`src/rtl/enc_dec_pkg.sv`:
```
// ---------------------------------------------------------------------------
// enc_dec_pkg
//   Constants and helpers shared by the 3-to-8 decoder and the 8-to-3
//   request encoder (and their testbenches).
//   LINES  : number of one-low select/request lines
//   CODE_W : width of the binary select code
//   onehot : code -> one-hot line vector (bit <code> set)
// ---------------------------------------------------------------------------
package enc_dec_pkg;

    localparam int LINES  = 8;
    localparam int CODE_W = 3;

    function automatic logic [LINES-1:0] onehot(input logic [CODE_W-1:0] code);
        logic [LINES-1:0] r;
        r       = '0;
        r[code] = 1'b1;
        return r;
    endfunction

endpackage : enc_dec_pkg

```
`src/rtl/prio_enc8.sv`:
```
// ---------------------------------------------------------------------------
// prio_enc8
//   Combinational priority pick over an 8-bit pending vector.
//   Parameters:
//     PRIO_HIGH : 1 -> highest set index wins, 0 -> lowest set index wins
//   Ports:
//     pend [7:0] in  : candidate bits
//     w    [2:0] out : index of the winning bit (0 when nothing is set)
//     hit        out : at least one bit of pend is set
// ---------------------------------------------------------------------------
module prio_enc8
    import enc_dec_pkg::*;
#(
    parameter bit PRIO_HIGH = 1'b1
) (
    input  logic [LINES-1:0]  pend,
    output logic [CODE_W-1:0] w,
    output logic              hit
);

    // The loop direction decides priority: the last set bit visited wins.
    always_comb begin
        w = '0;
        if (PRIO_HIGH) begin
            for (int i = 0; i < LINES; i++) begin
                if (pend[i]) w = CODE_W'(i);
            end
        end else begin
            for (int i = LINES - 1; i >= 0; i--) begin
                if (pend[i]) w = CODE_W'(i);
            end
        end
    end

    assign hit = |pend;

endmodule : prio_enc8

```
`src/rtl/encoder_8to3_req.sv`:
```
// ---------------------------------------------------------------------------
// encoder_8to3_req
//   Collects eight active-low request lines into a pending set and hands out
//   the 3-bit code {a,b,c} (a = MSB) of one pending request at a time, in
//   priority order, over a valid/ready output handshake.
//   Parameters:
//     PRIO_HIGH : 1 -> highest pending index served first, 0 -> lowest first
//     EDGE_MODE : 0 -> a line held low re-arms every cycle,
//                 1 -> only a falling edge (vs. last cycle's req_n) arms
//   Ports:
//     clk        in   rising-edge clock
//     rst_n      in   asynchronous active-low reset
//     en         in   1 allows new captures; pending bits are served regardless
//     req_n[7:0] in   active-low request lines, bit i requests code i
//     a,b,c      out  registered code of the served request, a = MSB
//     out_valid  out  code on a,b,c is valid
//     out_ready  in   consumer accepts the code
//     any_n      out  0 while anything is pending or a code is presented
//     pend_o[7:0]out  pending set (debug/observability)
// ---------------------------------------------------------------------------
module encoder_8to3_req
    import enc_dec_pkg::*;
#(
    parameter bit PRIO_HIGH = 1'b1,
    parameter bit EDGE_MODE = 1'b0
) (
    input  logic             clk,
    input  logic             rst_n,
    input  logic             en,
    input  logic [LINES-1:0] req_n,
    output logic             a,
    output logic             b,
    output logic             c,
    output logic             out_valid,
    input  logic             out_ready,
    output logic             any_n,
    output logic [LINES-1:0] pend_o
);

    logic [LINES-1:0]  req_q;
    logic [LINES-1:0]  pend;
    logic [CODE_W-1:0] code_q;
    logic              valid_q;

    logic [LINES-1:0]  arm;
    logic [LINES-1:0]  clr;
    logic [CODE_W-1:0] w;
    logic              hit;
    logic              load;

    prio_enc8 #(
        .PRIO_HIGH (PRIO_HIGH)
    ) u_prio (
        .pend (pend),
        .w    (w),
        .hit  (hit)
    );

    // In edge mode req_q masks lines that were already low last cycle.
    // req_q follows req_n even while en=0, so a line held low across the
    // en rise does not look like a fresh edge.
    assign arm = {LINES{en}} & ~req_n & (EDGE_MODE ? req_q : {LINES{1'b1}});

    // Output handshake: a code transfers on a rising edge where
    // out_valid && out_ready. The output register accepts a new code when it
    // is empty or its current code transfers in the same cycle; while
    // out_valid && !out_ready the code and out_valid hold.
    assign load = hit & (~valid_q | out_ready);

    // The winner comes from the registered pending set, so a request always
    // spends one cycle in pend before it can be issued.
    assign clr = load ? onehot(w) : '0;

    always_ff @(posedge clk or negedge rst_n) begin
        if (!rst_n) begin
            req_q   <= '1;
            pend    <= '0;
            code_q  <= '0;
            valid_q <= 1'b0;
        end else begin
            req_q <= req_n;
            // Arm is OR'ed in after the clear, so a re-arm in the load cycle
            // keeps the bit pending.
            pend  <= (pend & ~clr) | arm;
            if (load) begin
                code_q  <= w;
                valid_q <= 1'b1;
            end else if (valid_q && out_ready) begin
                valid_q <= 1'b0;
            end
        end
    end

    assign {a, b, c}  = code_q;
    assign out_valid  = valid_q;
    assign any_n      = ~((|pend) | valid_q);
    assign pend_o     = pend;

endmodule : encoder_8to3_req

```
`config.mk`:
```
export PLATFORM = ihp-sg13g2
export DESIGN_NAME = encoder_8to3_req
export DESIGN_NICKNAME = d
export VERILOG_FILES = /design/src/rtl/enc_dec_pkg.sv /design/src/rtl/prio_enc8.sv /design/src/rtl/encoder_8to3_req.sv
export SDC_FILE = /design/constraint.sdc
export NUM_CORES = 1
export LEC_CHECK = 0
export ABC_CLOCK_PERIOD_IN_PS = 2400
export BUFFER_PORTS_ARGS = -buffer_cell sg13g2_buf_2
export CAP_MARGIN = 10
export CORE_AREA = 18 18 81 84
export CTS_BUF_LIST = sg13g2_buf_16
export CTS_CLUSTER_DIAMETER = 60
export DETAILED_ROUTE_END_ITERATION = 7
export DIE_AREA = 0 0 99 102
export HOLD_SLACK_MARGIN = 0.03
export PLACE_DENSITY_LB_ADDON = 0.3
export REMOVE_ABC_BUFFERS = 1
export SKIP_CTS_REPAIR_TIMING = 1
export SYNTH_ARGS = -nofsm -noshare
export SYNTH_HDL_FRONTEND = slang
export SYNTH_HIERARCHICAL = 1
export SYNTH_SLANG_ARGS = --single-unit
export TNS_END_PERCENT = 100
```
`constraint.sdc`:
```
create_clock -name clk -period 2.4 [get_ports clk]
set_input_delay 0.48 -clock clk [delete_from_list [all_inputs] [get_ports clk]]
set_output_delay 0.48 -clock clk [all_outputs]
set_load 0.02 [all_outputs]
```
`ihp-sg13g2_excerpts/config.mk`:
```
# Excerpt of ihp-sg13g2/config.mk
# The design's config.mk overrides what is set with ?=.
export DONT_USE_CELLS += \
sg13g2_lgcp_1 \
sg13g2_sighold \
sg13g2_slgcp_1 \
sg13g2_dfrbp_2
export CORE_MARGIN ?= 17.5
export PLACE_DENSITY ?= 0.65
export MIN_ROUTING_LAYER    ?= Metal2
export MAX_ROUTING_LAYER    ?= Metal5
```
`ihp-sg13g2_excerpts/tech.lef`:
```
# Excerpt of ihp-sg13g2/lef/sg13g2_tech.lef
LAYER Metal2
  TYPE ROUTING ;
  DIRECTION VERTICAL ;
  PITCH 0.48 ;
  WIDTH 0.20 ;
END Metal2
LAYER Metal3
  TYPE ROUTING ;
  DIRECTION HORIZONTAL ;
  PITCH 0.42 ;
  WIDTH 0.20 ;
END Metal3
LAYER Metal4
  TYPE ROUTING ;
  DIRECTION VERTICAL ;
  PITCH 0.48 ;
  WIDTH 0.20 ;
END Metal4
LAYER Metal5
  TYPE ROUTING ;
  DIRECTION HORIZONTAL ;
  PITCH 0.42 ;
  WIDTH 0.20 ;
END Metal5
# Excerpt of ihp-sg13g2/lef/sg13g2_stdcell.lef
SITE CoreSite
  CLASS CORE ;
  SIZE 0.48 BY 3.78 ;
END CoreSite
```
`ihp-sg13g2_excerpts/setRC.tcl`:
```
# Excerpt of ihp-sg13g2/setRC.tcl
# kohm/um and pF/um, for estimates until the routed wires are extracted.
set_layer_rc -layer Metal2 -resistance 2.53519E-03 -capacitance 1.69121E-04
set_layer_rc -layer Metal3 -resistance 1.54329E-03 -capacitance 1.82832E-04
set_layer_rc -layer Metal4 -resistance 6.31424E-04 -capacitance 1.66454E-04
set_layer_rc -layer Metal5 -resistance 6.84051E-04 -capacitance 8.57431E-05
set_wire_rc -signal -resistance 2.07259E-03 -capacitance 1.73072E-04
set_wire_rc -clock -resistance 2.48603E-03 -capacitance 1.44812E-04
```
`ihp-sg13g2_excerpts/cells.lib`:
```
/* Parts of the Liberty data used for synthesis and timing (excerpt, values as in the source). It
   holds, for a selection of cell families, the type with the most total area after synthesis of run
   1. Some cells of the worst setup path after synthesis of run 1 are included. Some of that path's
   arcs have their delay table, with only the index points near the path's slews and loads. The
   other tables are samples, cut to their first index points. Everything else is left out. */
/* ihp-sg13g2/lib/sg13g2_stdcell_typ_1p20V_25C.lib */
library (sg13g2_stdcell_typ_1p20V_25C) {
  delay_model : table_lookup;
  capacitive_load_unit (1,pf);
  leakage_power_unit : "1pW";
  time_unit : "1ns";
  voltage_unit : "1V";
  nom_temperature : 25;
  nom_voltage : 1.2;
  operating_conditions (sg13g2_stdcell_typ_1p20V_25C) {
    process : 1;
    temperature : 25;
    voltage : 1.2;
  }
  power_lut_template (POWER_7x7ds1) {
    variable_1 : input_transition_time;
    variable_2 : total_output_net_capacitance;
  }
  lu_table_template (TIMING_DELAY_7x7ds1) {
    variable_1 : input_net_transition;
    variable_2 : total_output_net_capacitance;
  }
  power_lut_template (passive_POWER_7x1ds1) {
    variable_1 : input_transition_time;
  }
  cell (sg13g2_a22oi_1) {
    area : 10.8486;
    cell_leakage_power : 138.865;
    pin (Y) {
      direction : "output";
      function : "!((A1*A2)+(B1*B2))";
    }
    pin (A1) {
      direction : "input";
      capacitance : 0.00310361;
    }
    pin (A2) {
      direction : "input";
      capacitance : 0.00309569;
    }
    pin (B1) {
      direction : "input";
      capacitance : 0.00303787;
    }
    pin (B2) {
      direction : "input";
      capacitance : 0.00301539;
    }
  }
  cell (sg13g2_and4_1) {
    area : 14.5152;
    pin (X) {
      direction : "output";
      function : "(A*B*C*D)";
      timing () {
        related_pin : "C";
        timing_sense : positive_unate;
        timing_type : combinational;
        cell_rise (TIMING_DELAY_7x7ds1) {
          index_1 ("0.0966, 0.174, 0.3294");
          index_2 ("0.001, 0.0234");
          values ( \
            "0.163985, 0.247489", \
            "0.185561, 0.270213", \
            "0.219531, 0.307341" \
          );
        }
      }
    }
    pin (A) {
      direction : "input";
      capacitance : 0.00236977;
    }
    pin (B) {
      direction : "input";
      capacitance : 0.00249579;
    }
    pin (C) {
      direction : "input";
      capacitance : 0.00249119;
    }
    pin (D) {
      direction : "input";
      capacitance : 0.00249915;
    }
  }
  cell (sg13g2_dfrbpq_1) {
    area : 48.9888;
    cell_leakage_power : 510.516;
    pin (Q) {
      direction : "output";
      function : "IQ";
      timing () {
        related_pin : "CLK";
        timing_sense : non_unate;
        timing_type : rising_edge;
        cell_fall (TIMING_DELAY_7x7ds1) {
          index_1 ("0.0186, 0.0966");
          index_2 ("0.039, 0.0648, 0.108");
          values ( \
            "0.243731, 0.300859, 0.396453", \
            "0.281603, 0.338701, 0.434144" \
          );
        }
      }
    }
    pin (CLK) {
      direction : "input";
      capacitance : 0.00276968;
      internal_power () {
        rise_power (passive_POWER_7x1ds1) {
          index_1 ("0.0186, 0.0966");
          values ( \
            "0.0110468, 0.0106605" \
          );
        }
      }
    }
    pin (D) {
      direction : "input";
      capacitance : 0.00141962;
    }
    pin (RESET_B) {
      direction : "input";
      capacitance : 0.00508666;
    }
    ff (IQ,IQN) {
      clear : "RESET_B'";
      clocked_on : "CLK";
      next_state : "D";
    }
  }
  cell (sg13g2_inv_1) {
    area : 5.4432;
    cell_leakage_power : 63.0032;
    pin (Y) {
      direction : "output";
      function : "!(A)";
      internal_power () {
        related_pin : "A";
        rise_power (POWER_7x7ds1) {
          index_1 ("0.0186, 0.0966");
          index_2 ("0.001, 0.0234");
          values ( \
            "0.00151837, 0.00195253", \
            "0.00151792, 0.00171085" \
          );
        }
      }
    }
    pin (A) {
      direction : "input";
      capacitance : 0.00286745;
    }
  }
  cell (sg13g2_nor4_1) {
    area : 10.8864;
    pin (Y) {
      direction : "output";
      function : "!(A+B+C+D)";
      timing () {
        related_pin : "A";
        timing_sense : negative_unate;
        timing_type : combinational;
        cell_rise (TIMING_DELAY_7x7ds1) {
          index_1 ("0.0966, 0.174");
          index_2 ("0.001, 0.0234, 0.039");
          values ( \
            "0.141161, 0.408673, 0.592505", \
            "0.158012, 0.427982, 0.612178" \
          );
        }
      }
    }
    pin (A) {
      direction : "input";
      capacitance : 0.00298675;
    }
    pin (B) {
      direction : "input";
      capacitance : 0.003003;
    }
    pin (C) {
      direction : "input";
      capacitance : 0.00297233;
    }
    pin (D) {
      direction : "input";
      capacitance : 0.00283259;
    }
  }
  cell (sg13g2_o21ai_1) {
    area : 9.072;
    cell_leakage_power : 126.64;
    pin (Y) {
      direction : "output";
      function : "!((A1+A2)*B1)";
    }
    pin (A1) {
      direction : "input";
      capacitance : 0.00337155;
    }
    pin (A2) {
      direction : "input";
      capacitance : 0.0033406;
    }
    pin (B1) {
      direction : "input";
      capacitance : 0.00320963;
    }
  }
}
```
Use of the excerpt's cells after synthesis of run 1

Instances and area:

| cell type                     | count | area of all instances (µm²) |
|---|---|---|
| dfrbpq_1                      | 12    | 587.9 |
| inv_1                         | 18    | 98.0 |
| a22oi_1                       | 8     | 86.8 |
| o21ai_1                       | 9     | 81.6 |
| nor4_1                        | 2     | 21.8 |
| and4_1                        | 1     | 14.5 |
| types not in the excerpt (16) | 22    | 241.3 |
| all cells                     | 72    | 1131.9 |

Cell delays on the worst setup path before layout of run 1

No wires, ideal clock.

Path type: register -> output
Launch clock arrival: 0.0000 ns

Arc by arc:

| cell type | timing arc | edges        | input transition (ns) | fanout | output load (pF) | cell delay (ns) | output arrival (ns) |
|---|---|---|---|---|---|---|---|
| dfrbpq_1  | CLK -> Q   | rise -> fall | 0.0000                | 8      | 0.0392           | 0.2352          | 0.2352 |
| nor4_1    | A -> Y     | fall -> rise | 0.1257                | 1      | 0.0025           | 0.1659          | 0.4011 |
| and4_1    | C -> X     | rise -> rise | 0.1140                | 1      | 0.0200           | 0.2399          | 0.6410 |

Arrival time: 0.6410 ns
Required time: 1.9200 ns
Slack: 1.2790 ns

==> run summary, run 1 <==
Critical Path Start - pend_o[6]
Setup WS post-layout - 1.08 ns
synthesized instance count - 72
Setup WS pre-CTS - 1.23 ns
DRT Wirelength - 2530 µm
Root Driver - buf_16
RR Startpoint - pend_o[6]
Gate power share - 0.173
row cnt - 17
Worst Path Max Fanout - 8
Chip Height - 102 µm
vias post-DR - 560
fin crit share - 0.549
Initial Utilization - 0.282
Mapped Area - 0.00113 mm²
DRT antenna net count - 0
First DRT Iteration DRCs - 42
critical path type - flip-flop to output port
share of post-route cells with drive strength above 1 - 0.320
first-pass GRT wire length - 3940 µm
path depth of the worst reg2reg path - 5
clock network latency to the later pin of the worst-skew pair - 0.12 ns
pins over their fanout limit - 0
internal power - 0.000523 W
Pwr Density - 454 mW/mm²
measured slew at the worst slew-check pin - 0.265 ns
Clock Power Share - 0.362
pin count of the biggest net entering global routing - 9
io pins - 25
Ant. Diodes - 0
initial antenna violation count - 0
Detail Placement HPWL - 1940 µm
Reg2Reg Capture Point - pend_o[0]
Tap Count - 0
Critical Path RT - 1.92 ns
top_reg_cell synth - dfrbpq_1
hold depth - 1
worst hold path class - flip-flop to flip-flop
Slew Limit Fails - 0
Max H-tree Level - 1
nets@finish - 114
Synthesis Warnings - 4
worst setup path end - any_n
Worst VDD drop - 1750 µV
Final Hold Viols - 0
Clock transition at path regs - 0.02 ns
Tot GR Track Use - 0.0373
clock tree from TritonCTS - built
WL/cell - 25.3 µm
RSZ-0062 raised after global routing - no
setup TNS - 0 ns
Max Cap Violations - 0
Setup Viol. Count Final - 0
cts bufs inserted - 3
status - finished clean
total iterations of the first detailed-routing run - 4
post-DR vias/cell - 5.60
average size of a mapped cell - 15.7 µm²
Hold WS - 0.312 ns
fmax - 759 MHz
area grow syn2layout - 31.9%
Clock Path Buffers - 2
Tmin final - 1.32 ns
min-delay src - code_q[0]
NetSw - 0.000155 W
Crit. End Element - output port
Yosys cell types - 22
Final Skew - 0.00131 ns
Seq/Total Area, Yosys - 0.519
CP arrival - 0.84 ns
static leakage - 166 nW
clock sinks - 12
Overflow after GRT - 0
total power - 0.000678 W
Placeable Area - 0.00401 mm²
vias in the first global route - 597
Max-slew headroom - 0.894
Die ar. - 0.0101 mm²
gpl congestion - 0.458
Die X-Extent - 99 µm
flops & latches, synth - 12
Port-buffer cells - 24
CP Launch Type - flip-flop
switching share of power - 0.229
Seq pwr share - 0.466
r2r setup slk - 1.25 ns
final core utilization - 0.372
DRC Markers - 0
[layout by cell type, fill, tap and decap left out, drive strengths merged]
cell    count
nor3        2
a22oi       8
nor4        2
nor2b       1
nand2b      5
inv        18
and4        1
or2         2
dfrbpq     12
and2        1
or3         1
or4         1
and3        1
buf        28
mux2        2
o21ai       9
nor2        1
a21o        1
nand2       2
a21oi       2
[state kept, by name, indices dropped and copies added, names as in the netlist]
name	flops
out_valid	1
code_q	3
pend_o	8
[critical path: stages, from the launching register on]
cell and delay (ns):
dfrbpq_1 0.22, nor4_1 0.20, and4_1 0.19, buf_2 0.10
[per-stage QoR]
stage	cells	cell area [µm²]
2_1_floorplan	72	1130
3_3_place_gp	97	1360
3_5_place_dp	97	1360
4_1_cts	100	1490
5_1_grt	100	1490
6_report	100	1490
[cell usage after synthesis, drive strengths merged, types with 2 or more instances]
cell,instances,area [µm²]
a21oi,2,18.1
a22oi,8,86.8
dfrbpq,12,588
inv,18,98.0
mux2,2,36.3
nand2,2,18.1
nand2b,5,50.8
nor3,2,18.1
nor4,2,21.8
o21ai,9,81.6
or2,2,20.0
[how the worst min path moves through the flow]
stage	slack, ns	endpoint
2_1_floorplan	0.35	code_q[0]
3_3_place_gp	0.30	code_q[0]
3_5_place_dp	0.30	code_q[0]
4_1_cts	0.32	code_q[0]
5_1_grt	0.32	code_q[0]
6_report	0.31	code_q[0]
[final cells by class]
class	count	area, µm²
Clock buffer	3	136
Multi-Input combinational cell	42	446
Inverter	18	98.0
Timing Repair Buffer	25	225
Fill cell	261	2520
Sequential cell	12	588
[metal layers]
metal   wire length (µm)  GRT usage  vias up
Metal4                 5          0        0
Metal3              1150     0.0569        2
Metal2              1370     0.0964      245
Metal5                 0          0        -
Metal1                 -          -      313
[power groups by stage]
stage / Clock (W) / Sequential [W] / Combinational (W)
after floorplan: 0 / 0.000331 / 0.0000514
after global placement: 0 / 0.000316 / 0.000117
after detailed placement: 0 / 0.000318 / 0.000118
after CTS: 0.000247 / 0.000317 / 0.000119
after global routing: 0.000254 / 0.000320 / 0.000129
final: 0.000245 / 0.000316 / 0.000117
[cells by family after synthesis]
family,after synthesis,synth area share
compound gates,20,0.176
simple gates,20,0.186
buf+inv,18,0.0866
flops,12,0.519
mux,2,0.0321
Note: power is estimated with default switching activity, not from simulation.
==> inputs of run 2 (changes only) <==
--- a/config.mk
+++ b/config.mk
@@ -5,7 +5,8 @@
 export SDC_FILE = /design/constraint.sdc
 export NUM_CORES = 1
 export LEC_CHECK = 0
-export ABC_CLOCK_PERIOD_IN_PS = 2400
+export ABC_AREA = 1
+export ABC_CLOCK_PERIOD_IN_PS = 1350
 export BUFFER_PORTS_ARGS = -buffer_cell sg13g2_buf_2
 export CAP_MARGIN = 10
 export CORE_AREA = 18 18 81 84
==> constraint.sdc (replaced) <==
create_clock -name clk -period 1.35 [get_ports clk]
set_input_delay 0.27 -clock clk [delete_from_list [all_inputs] [get_ports clk]]
set_output_delay 0.27 -clock clk [all_outputs]
set_load 0.02 [all_outputs]
==> run 2 against run 1 <==
  * Register-to-register slack worse by 1.0 ns
  * Combinational power up 120%
  * Final cell count up 15%
  * Die area unchanged
  * Global-route usage about the same
  * Highest routed layer unchanged
  * Critical endpoint is now pend_o[6]
  * First-iteration DRC count up 31%
  * Routed wire length down 1.7%
  * Via count up 6.3%
==> run summary, run 2 <==
post-synth top area share - 0.478 (-0.0415)
most frequent cells in the layout - buf_2, nand2_1, dfrbpq_1, nand2b_1, inv_1
simple-gate share of the synthesized area - 0.391 (+0.205)
Slew Limit Fails - 0 (unchanged)
Max H-tree Level - 1 (unchanged)
status - finished clean
Tot GR Track Use - 0.0378 (+0.000417)
Setup Viol. Count Final - 0 (unchanged)
Die X-Extent - 99 µm (unchanged)
initial antenna violation count - 0 (unchanged)
Max-slew headroom - 0.927 (+0.0333)
top_reg_cell synth - dfrbpq_1
Worst VDD drop - 5380 µV (+210%)
Largest register FFs - 8 (unchanged)
clock tree from TritonCTS - built
Design Area, Final - 0.00157 mm² (+5.5%)
Crit. End Element - flip-flop
post-DR vias/cell - 5.17 (-7.6%)
fin crit share - 0.831
WL/cell - 21.6 µm (-15%)
placed cell areas - 0.00144 mm² (+6.0%)
pins over their fanout limit - 0 (unchanged)
io pins - 25 (unchanged)
measured slew at the worst slew-check pin - 0.182 ns (-0.0835 ns)
Ant. Diodes - 0 (unchanged)
Worst Path Max Fanout - 8 (unchanged)
Clock transition at path regs - 0.02 ns (about the same)
Die ar. - 0.0101 mm² (unchanged)
Initial Utilization - 0.307 (+0.0244)
Yosys cell types - 18 (-18%)
area of the multi-input gates - 544 µm² (+22%)
first-pass GRT wire length - 4120 µm (+4.6%)
vias in the first global route - 660 (+11%)
gpl congestion - 0.509 (+11%)
Pwr Density - 805 mW/mm² (+77%)
Detail Placement HPWL - 2050 µm (+5.8%)
Post-synth top cells - nand2_1, dfrbpq_1, inv_1, nand2b_1, nand3_1
area grow syn2layout - 28.0%
DRT Wirelength - 2490 µm (-1.7%)
most common cell in the netlist - nand2_1
Seq. cell area - 588 µm² (unchanged)
Tmin final - 1.12 ns
Tap Count - 0 (unchanged)
CP Launch Type - flip-flop
Mapped Area - 0.00123 mm² (+8.7%)
FILL cells - 272 (+4.2%)
largest family of logic cells by synthesized area - simple AND/OR/NAND/NOR gates
First DRT Iteration DRCs - 55 (+31%)
cts bufs inserted - 3 (unchanged)
nets@finish - 129 (+13%)
Placeable Area - 0.00401 mm² (unchanged)
CP arrival - 1.13 ns (+0.29 ns)
Overflow after GRT - 0 (unchanged)
clock network latency to the later pin of the worst-skew pair - 0.12 ns (about the same)
setup TNS - 0 ns (unchanged)
worst hold path class - flip-flop to flip-flop
Final Skew - 0.000168 ns (-0.00114 ns)
DRC Markers - 0 (unchanged)
share of post-route cells with drive strength above 1 - 0.348 (+0.0278)
top cells by area, synth - dfrbpq_1, nand2_1, nand2b_1, nand2_2, nand3_1
average size of a mapped cell - 14.1 µm² (-10%)
Final Hold Viols - 0 (unchanged)
Root Driver - buf_16
total power - 0.00127 W (+87%)
Critical Path RT - 1.35 ns (-0.57 ns)
hold depth - 2 (+1)
static leakage - 158 nW (-5.0%)
Chip Height - 102 µm (unchanged)
clock sinks - 12 (unchanged)
Max Cap Violations - 0 (unchanged)
xor/xnor share of the synthesized area - 0 (unchanged)
most common cell after layout, fill and taps aside - buf_2
synthesized instance count - 87 (+21%)
DRT antenna net count - 0 (unchanged)
row cnt - 17 (unchanged)
pin count of the biggest net entering global routing - 9 (unchanged)
area leader, netlist - dfrbpq_1
post-synthesis compound-gate area fraction - 0.0516 (-0.124)
RSZ-0062 raised after global routing - no
post-synthesis mux area share - 0 (-0.0321)
Seq/Total Area, Yosys - 0.478 (-0.0415)
Port-buffer cells - 24 (unchanged)
Synthesis Warnings - 4 (unchanged)
critical path type - flip-flop to flip-flop
fmax - 891 MHz
flops & latches, synth - 12 (unchanged)
path depth of the worst reg2reg path - 9 (+4)
vias post-DR - 595 (+6.3%)
Clock Path Buffers - 2 (unchanged)
total iterations of the first detailed-routing run - 4 (unchanged)
run 2: cell types whose count changed in the layout (fill, tap and decap cells not counted), sizes merged, moves of 2 or more:
cell	previous run	this run
nand3	0	8
nand2	2	26
mux2	2	0
o21ai	9	1
a21oi	2	4
nand2b	5	9
a22oi	8	0
nor2	1	9
or2	2	0
inv	18	12
run 2: metrics by stage:
step / worst slack [ns] / std cells / hold slack, ns / utilization
after global placement: 0.281 / 112 / 0.296 / 0.359
after CTS: 0.216 / 115 / 0.307 / 0.393
after global routing: 0.104 / 115 / 0.322 / 0.393
after detailed placement: 0.256 / 112 / 0.297 / 0.359
final: 0.228 / 115 / 0.303 / 0.393
after floorplan: 0.386 / 86 / 0.341 / -
run 2: cell families after synthesis:
group / after synthesis
DFF: 12
buffers and inverters: 13
and+or+nand+nor: 56
AOI/OAI and AO/OA: 6
run 2: layout make-up:
class,count,area share
clock buffers,3,0.0864
inverters,12,0.0472
multi-input cells,62,0.346
flip-flops and latches,12,0.373
repair buffers,26,0.147
run 2: worst max-delay path: stages (launching register included):
cell,delay (ns)
dfrbpq_1,0.22
nor2_2,0.07
nand2_2,0.06
nand2b_1,0.09
inv_2,0.03
a21oi_2,0.12
buf_1,0.18
nand3_1,0.11
nand2_1,0.07
nand2_1,0.04
run 2: power breakdown:
part	internal, W	switching, W
clock	0.000323	0.000102
sequential	0.000537	0.0000436
combinational	0.0000979	0.000165
total	0.000958	0.000310
run 2: layer usage:
layer   vias to the layer above  part of all wire  GRT usage  routed length, µm
Metal5                        -                 0          0                  0
Metal4                        0            0.0028          0                  7
Metal3                        4              0.41     0.0546               1020
Metal2                      251              0.59      0.101               1460
Metal1                      340                 -          -                  -
run 2: final timing paths:
kind                             end  startpoint  slack (ns)
max in group asynchronous  code_q[0]       rst_n        0.71
hold / removal             code_q[2]   code_q[2]        0.30
min in group asynchronous  pend_o[3]       rst_n        0.39
setup / recovery           pend_o[6]   pend_o[6]        0.23
hold reg to reg            code_q[2]   code_q[2]        0.30
setup reg to reg           pend_o[6]   pend_o[6]        0.23
